--- config.mk ---
export PLATFORM = ihp-sg13g2
export DESIGN_NAME = pipelined_rv32i_core
export DESIGN_NICKNAME = d
export VERILOG_FILES = /design/src/rtl/pipelined_rv32i_core.sv
export SDC_FILE = /design/constraint.sdc
export NUM_CORES = 2
export LEC_CHECK = 0
export BUFFER_PORTS_ARGS = -buffer_cell sg13g2_buf_1
export CAP_MARGIN = 20
export CELL_PAD_IN_SITES_DETAIL_PLACEMENT = 1
export CELL_PAD_IN_SITES_GLOBAL_PLACEMENT = 1
export CORE_UTILIZATION = 58
export DETAILED_ROUTE_END_ITERATION = 6
export GPL_TIMING_DRIVEN = 0
export PLACE_DENSITY = 0.88
export SYNTH_ARGS = -nofsm -noshare
export SYNTH_HDL_FRONTEND = slang
export SYNTH_SLANG_ARGS = --single-unit
--- constraint.sdc ---
create_clock -name clock -period 8.4 [get_ports clock]
set_input_delay 1.26 -clock clock [delete_from_list [all_inputs] [get_ports clock]]
set_output_delay 1.26 -clock clock [all_outputs]
set_load 0.01 [all_outputs]
--- src/rtl/pipelined_rv32i_core.sv ---
// Five-stage in-order RV32I integer core (ALU ops, LW, SW; no branches or stalls).
// Define FORWARDING_EN to forward EX operands from EX/MEM and MEM/WB.
module pipelined_rv32i_core (
    input  logic        clock,
    input  logic        reset,
    output logic [31:0] io_imem_PC,
    input  logic [31:0] io_imem_instr,
    output logic [31:0] io_dmem_addr,
    output logic [31:0] io_dmem_wData,
    output logic        io_dmem_wrEn,
    input  logic [31:0] io_dmem_rData,
    output logic [31:0] io_check_res
);
    logic [31:0] pc;
    logic [31:0] if_id_instr;

    logic        id_ex_wr, id_ex_load, id_ex_store, id_ex_use_imm, id_ex_alt;
    logic [2:0]  id_ex_funct3;
    logic [4:0]  id_ex_rd;
    logic [31:0] id_ex_a, id_ex_b, id_ex_imm;
`ifdef FORWARDING_EN
    logic [4:0]  id_ex_rs1, id_ex_rs2;
`endif

    logic        ex_mem_wr, ex_mem_load, ex_mem_store;
    logic [4:0]  ex_mem_rd;
    logic [31:0] ex_mem_alu, ex_mem_sdata;

    logic        mem_wb_wr;
    logic [4:0]  mem_wb_rd;
    logic [31:0] mem_wb_res;

    logic [31:0] regs [32];

    logic [6:0]  opcode, funct7;
    logic [2:0]  funct3;
    logic [4:0]  rd, rs1, rs2;
    logic        dec_wr, dec_load, dec_store, dec_use_imm, dec_alt;
    logic [2:0]  dec_funct3;
    logic [31:0] dec_imm, rs1_val, rs2_val;

    assign opcode = if_id_instr[6:0];
    assign rd     = if_id_instr[11:7];
    assign funct3 = if_id_instr[14:12];
    assign rs1    = if_id_instr[19:15];
    assign rs2    = if_id_instr[24:20];
    assign funct7 = if_id_instr[31:25];

    // Anything not recognised leaves dec_wr/dec_store low and so retires as a NOP.
    always_comb begin
        dec_wr      = 1'b0;
        dec_load    = 1'b0;
        dec_store   = 1'b0;
        dec_use_imm = 1'b0;
        dec_alt     = 1'b0;
        dec_funct3  = funct3;
        dec_imm     = {{20{if_id_instr[31]}}, if_id_instr[31:20]};
        case (opcode)
            7'b0110011: begin
                if (funct7 == 7'h00 || (funct7 == 7'h20 && (funct3 == 3'b000 || funct3 == 3'b101))) begin
                    dec_wr  = 1'b1;
                    dec_alt = funct7[5];
                end
            end
            7'b0010011: begin
                dec_use_imm = 1'b1;
                if (funct3 == 3'b001) begin
                    dec_wr = (funct7 == 7'h00);
                end else if (funct3 == 3'b101) begin
                    dec_wr  = (funct7 == 7'h00 || funct7 == 7'h20);
                    dec_alt = funct7[5];
                end else begin
                    dec_wr = 1'b1;
                end
            end
            7'b0000011: begin
                if (funct3 == 3'b010) begin
                    dec_wr      = 1'b1;
                    dec_load    = 1'b1;
                    dec_use_imm = 1'b1;
                    dec_funct3  = 3'b000;
                end
            end
            7'b0100011: begin
                if (funct3 == 3'b010) begin
                    dec_store   = 1'b1;
                    dec_use_imm = 1'b1;
                    dec_funct3  = 3'b000;
                    dec_imm     = {{20{if_id_instr[31]}}, if_id_instr[31:25], if_id_instr[11:7]};
                end
            end
            default: ;
        endcase
        if (rd == 5'd0) dec_wr = 1'b0;
    end

    // A WB write to a register is visible to the ID read in the same cycle.
    assign rs1_val = (mem_wb_wr && mem_wb_rd == rs1) ? mem_wb_res : regs[rs1];
    assign rs2_val = (mem_wb_wr && mem_wb_rd == rs2) ? mem_wb_res : regs[rs2];

    logic [31:0] op_a, fwd_b, op_b, alu;

`ifdef FORWARDING_EN
    // EX/MEM is checked last so the youngest producer wins; loads there are not ready yet.
    always_comb begin
        op_a  = id_ex_a;
        fwd_b = id_ex_b;
        if (mem_wb_wr && mem_wb_rd == id_ex_rs1) op_a  = mem_wb_res;
        if (mem_wb_wr && mem_wb_rd == id_ex_rs2) fwd_b = mem_wb_res;
        if (ex_mem_wr && !ex_mem_load && ex_mem_rd == id_ex_rs1) op_a  = ex_mem_alu;
        if (ex_mem_wr && !ex_mem_load && ex_mem_rd == id_ex_rs2) fwd_b = ex_mem_alu;
    end
`else
    assign op_a  = id_ex_a;
    assign fwd_b = id_ex_b;
`endif

    assign op_b = id_ex_use_imm ? id_ex_imm : fwd_b;

    always_comb begin
        alu = '0;
        case (id_ex_funct3)
            3'b000:  alu = id_ex_alt ? op_a - op_b : op_a + op_b;
            3'b001:  alu = op_a << op_b[4:0];
            3'b010:  alu = {31'd0, $signed(op_a) < $signed(op_b)};
            3'b011:  alu = {31'd0, op_a < op_b};
            3'b100:  alu = op_a ^ op_b;
            3'b101:  alu = id_ex_alt ? 32'($signed(op_a) >>> op_b[4:0]) : op_a >> op_b[4:0];
            3'b110:  alu = op_a | op_b;
            default: alu = op_a & op_b;
        endcase
    end

    // Reset turns every stage into a bubble; an all-zero word decodes as a NOP.
    always_ff @(posedge clock or negedge reset) begin
        if (!reset) begin
            pc            <= '0;
            if_id_instr   <= '0;
            id_ex_wr      <= 1'b0;
            id_ex_load    <= 1'b0;
            id_ex_store   <= 1'b0;
            id_ex_use_imm <= 1'b0;
            id_ex_alt     <= 1'b0;
            id_ex_funct3  <= '0;
            id_ex_rd      <= '0;
            id_ex_a       <= '0;
            id_ex_b       <= '0;
            id_ex_imm     <= '0;
`ifdef FORWARDING_EN
            id_ex_rs1     <= '0;
            id_ex_rs2     <= '0;
`endif
            ex_mem_wr     <= 1'b0;
            ex_mem_load   <= 1'b0;
            ex_mem_store  <= 1'b0;
            ex_mem_rd     <= '0;
            ex_mem_alu    <= '0;
            ex_mem_sdata  <= '0;
            mem_wb_wr     <= 1'b0;
            mem_wb_rd     <= '0;
            mem_wb_res    <= '0;
        end else begin
            pc            <= pc + 32'd4;
            if_id_instr   <= io_imem_instr;
            id_ex_wr      <= dec_wr;
            id_ex_load    <= dec_load;
            id_ex_store   <= dec_store;
            id_ex_use_imm <= dec_use_imm;
            id_ex_alt     <= dec_alt;
            id_ex_funct3  <= dec_funct3;
            id_ex_rd      <= rd;
            id_ex_a       <= rs1_val;
            id_ex_b       <= rs2_val;
            id_ex_imm     <= dec_imm;
`ifdef FORWARDING_EN
            id_ex_rs1     <= rs1;
            id_ex_rs2     <= rs2;
`endif
            ex_mem_wr     <= id_ex_wr;
            ex_mem_load   <= id_ex_load;
            ex_mem_store  <= id_ex_store;
            ex_mem_rd     <= id_ex_rd;
            ex_mem_alu    <= alu;
            ex_mem_sdata  <= fwd_b;
            mem_wb_wr     <= ex_mem_wr;
            mem_wb_rd     <= ex_mem_rd;
            mem_wb_res    <= ex_mem_load ? io_dmem_rData : ex_mem_alu;
        end
    end

    // x0 is never written because decode drops writes with rd == 0.
    always_ff @(posedge clock or negedge reset) begin
        if (!reset) begin
            for (int i = 0; i < 32; i++) regs[i] <= '0;
        end else if (mem_wb_wr) begin
            regs[mem_wb_rd] <= mem_wb_res;
        end
    end

    assign io_imem_PC    = pc;
    assign io_dmem_addr  = {2'b00, ex_mem_alu[31:2]};
    assign io_dmem_wData = ex_mem_sdata;
    assign io_dmem_wrEn  = ex_mem_store;
    assign io_check_res  = mem_wb_wr ? mem_wb_res : 32'd0;
endmodule

==> flow_summary.json <==
{
  "synth.avg_cell_area_sq_um": 23.9,
  "failed_checks": "fanout limit",
  "timing.max_slew.rel_slack_pct": 67.8,
  "rr_worst_depth": 10,
  "setup.reg_to_reg.worst_slack_ns": 4.27,
  "grt_max_degree": 17,
  "finalHoldViolCount": 0,
  "cp_top_family": "buffers and inverters",
  "final.period_utilization_pct": 49.1,
  "setup.worst_path.start_class": "flop",
  "cts_inserted_buffers": 210,
  "worst_slack_ns": 4.27,
  "r2r-end": "fwd_b[6]",
  "wire_length_of_the_first_global_routing_pass_mm": 613,
  "grt_antenna_before_repair": 1,
  "powerDensity_nw_per_um2": 102,
  "final_cell_area_sq_um": 145000,
  "drt_first_iter_violations": 7718,
  "post-route-util_pct": 65.7,
  "metal4WireLength_mm": 69.3,
  "drive_above_1_share_pct": 4.62,
  "route.metal3.wl_mm": 186,
  "crit_path_end_kind": "flop",
  "nWellTaps": 0,
  "floorplan.core_area_sq_um": 221000,
  "buffer_and_inverter_count_on_the_worst_path": 8,
  "buffers_on_ports": 190,
  "crit_arrival_ns": 4.37,
  "cpPeakStageDelay_ns": 0.52,
  "cts_tree": "done",
  "placementRows": 124,
  "tritoncts_sinks": 1285,
  "fin_crit_ns": 4.13,
  "leakage_nw": 5130,
  "grt_setup_unrepaired": "no",
  "cts_resized": 0,
  "track_usage_pct": 22.3,
  "dpl.hpwl_mm": 332,
  "number_of_distinct_library_cells_after_synthesis": 40,
  "ffs_latches_synth": 1285,
  "result_of_the_run": "complete, but fails checks",
  "cts_root_buf": "sg13g2_buf_16",
  "first_global_vias": 58100,
  "pre_cts_ws_ns": 4.45,
  "synthCells": 5383,
  "timing.critical_path.required_ns": 8.65,
  "timing_endpoint_of_the_critical_path": "fwd_b[6]",
  "floorplan.initialDensity_pct": 58.4,
  "upper_clock_frequency_limit_mhz": 242,
  "num-nets-final": 6554,
  "postCtsHoldBufs": 0,
  "finalWeightedCongestion": 0.588,
  "regToRegStartpoint": "if_id_instr[23]",
  "die_area_sq_um": 256000,
  "clkTransAtPathRegs_ns": 0.03,
  "num-fill-cells": 11600,
  "synth_flop_cell": "sg13g2_dfrbpq_1",
  "die_width_microns": 506,
  "post_synthesis_cell_area_sq_um": 129000,
  "area.growth.synth_to_final_pct": 12.5,
  "detail_route.first_pass.iterations": 5,
  "cpMostUsedCell": "sg13g2_buf_1",
  "instance_count_on_the_critical_path": 10,
  "post_cts_setup_buffer_count": 0,
  "grt_overflow_total": 0,
  "postRouteWirelength_mm": 457,
  "setup_viol": 0,
  "drt-vias-per-instance": 9.37,
  "path_class": "flop to flop",
  "fin_total_pwr_mw": 14.9,
  "vdd_ir_drop_max_mv": 1.97,
  "synthesis_warnings": 1,
  "clockBufferDepth": 4,
  "fin_worst_skew_ns": 0.0400,
  "drc": 0,
  "io_pins": 195,
  "max_cap_viol_count": 0,
  "critPathMaxFanout": 8,
  "tightest_slew_ns": 0.808,
  "whs_path_depth": 0,
  "drtAntennaViolNets": 0,
  "hold_class": "flop to flop",
  "ctsHtreeMaxLevel": 5,
  "synth.yosys.seq_area_share_pct": 48.8,
  "pins_over_their_fanout_limit": 2,
  "final-max-slew-violation-count": 0,
  "routed_wire_length_per_instance_microns": 70.4,
  "die_height_microns": 506,
  "worst_skew_pair.late_latency_ns": 0.46,
  "crit_start": "if_id_instr[23]",
  "path_cells": "buf_1 > buf_1 > buf_1 > buf_1 > buf_1 > buf_1 > buf_1 > buf_1 > a21oi_1 > o21ai_1",
  "postPlaceCellArea_sq_um": 135000,
  "routedLengthmetal2_mm": 195,
  "worst_path_slowest_cell": "sg13g2_buf_1",
  "setup_total_negative_slack_ns": 0,
  "route.vias.total": 60900
}
## stage by stage
step / hold slack [ns] / std cells
after floorplan: 0.184 / 5386
after global placement: 0.185 / 5576
after detailed placement: 0.186 / 6276
after CTS: 0.174 / 6489
after global routing: 0.172 / 6489
final: 0.192 / 6493
## sequential cells by signal (all words and copies together), names as in the netlist
| signal | cells |
|---|---|
| ex_mem_rd | 5 |
| ex_mem_load | 1 |
| ex_mem_wr | 1 |
| id_ex_use_imm | 1 |
| io_imem_PC | 30 |
| io_dmem_wrEn | 1 |
| id_ex_imm | 12 |
| mem_wb_wr | 1 |
| io_dmem_wData | 32 |
| id_ex_load | 1 |
| regs | 1024 |
| if_id_instr | 32 |
| id_ex_wr | 1 |
| fwd_b | 32 |
| id_ex_alt | 1 |
| mem_wb_rd | 5 |
| ex_mem_alu | 32 |
| id_ex_funct3 | 3 |
| mem_wb_res | 32 |
| id_ex_store | 1 |
| id_ex_a | 32 |
| id_ex_rd | 5 |
## synthesized netlist by cell type (60+ instances only)
library cell	n	area, sq um
sg13g2_dfrbpq_1	1285	63000
sg13g2_nor2_1	263	1910
sg13g2_nor2b_1	80	726
sg13g2_a21oi_1	195	1770
sg13g2_nor3_1	60	544
sg13g2_xnor2_1	63	914
sg13g2_buf_1	633	4590
sg13g2_and2_1	69	626
sg13g2_mux2_1	1177	21400
sg13g2_o21ai_1	252	2290
sg13g2_mux4_1	642	24500
sg13g2_nand2_1	214	1550
## metal layers
layer   global-route usage, %  share of wire (%)  vias up
Metal1                      -                  -    23900
Metal2                   50.7                 43    30700
Metal3                   32.2                 41     5786
Metal4                   7.49                 15      410
Metal5                  0.959                1.7        -
## cells in the final DEF, fill, tap and decap left out, types with 31 or more instances in the layout
cell | Yosys | final
sg13g2_buf_1 | 633 | 1523
sg13g2_dfrbpq_1 | 1285 | 1285
sg13g2_mux2_1 | 1177 | 1177
sg13g2_mux4_1 | 642 | 642
sg13g2_nor2_1 | 263 | 263
sg13g2_o21ai_1 | 252 | 252
sg13g2_buf_16 | 3 | 214
sg13g2_nand2_1 | 214 | 214
sg13g2_a21oi_1 | 195 | 195
sg13g2_nor2b_1 | 80 | 80
sg13g2_and2_1 | 69 | 69
sg13g2_xnor2_1 | 63 | 63
sg13g2_inv_1 | 59 | 60
sg13g2_nor3_1 | 60 | 60
sg13g2_a221oi_1 | 54 | 54
sg13g2_nand3_1 | 51 | 51
sg13g2_a22oi_1 | 47 | 47
sg13g2_buf_2 | 33 | 33
sg13g2_nand2b_1 | 31 | 31
## worst register-to-register path, stage by stage (launching register included)
cell,delay [ns]
sg13g2_dfrbpq_1,0.18
sg13g2_buf_1,0.24
sg13g2_buf_1,0.53
sg13g2_buf_1,0.34
sg13g2_buf_1,0.46
sg13g2_buf_1,0.38
sg13g2_buf_1,0.44
sg13g2_buf_1,0.27
sg13g2_buf_1,0.48
sg13g2_a21oi_1,0.35
sg13g2_o21ai_1,0.27
## report_power, final
group / switching [mW] / internal (mW)
clock network: 2.06 / 3.66
registers: 0.00783 / 8.29
logic: 0.433 / 0.396
total: 2.50 / 12.3
## how the worst min path moves through the flow
stage / end / slack [ns] / startpoint
finish: ex_mem_rd[0] / 0.19 / id_ex_rd[0]
global route: ex_mem_rd[4] / 0.17 / id_ex_rd[4]
CTS: ex_mem_rd[4] / 0.17 / id_ex_rd[4]
detailed placement: io_dmem_wrEn / 0.19 / id_ex_store
global placement: io_dmem_wrEn / 0.18 / id_ex_store
floorplan: ex_mem_load / 0.18 / id_ex_load
## logic make-up after synthesis
logic type / synth area share [%]
buffers and inverters: 4.59
multiplexers: 35.6
flip-flops: 48.8
AND/OR/NAND/NOR: 5.48
other: 0.00563
AO/OA/AOI/OAI: 4.45
XOR/XNOR: 1.01
## area by class of cell
class                           instances  area (sq um)  area share, %
Antenna cell                            4          21.8         0.0150
Buffer                                697          5590           3.86
Clock buffer                          211          9570           6.60
Clock inverter                          2          12.7        0.00876
Inverter                               59           321          0.222
Multi-Input combinational cell       3341         60000           41.4
Sequential cell                      1285         63000           43.4
Tie cell                                4          29.0         0.0200
Timing Repair Buffer                  890          6460           4.46
(Power assumes the default switching activity.)
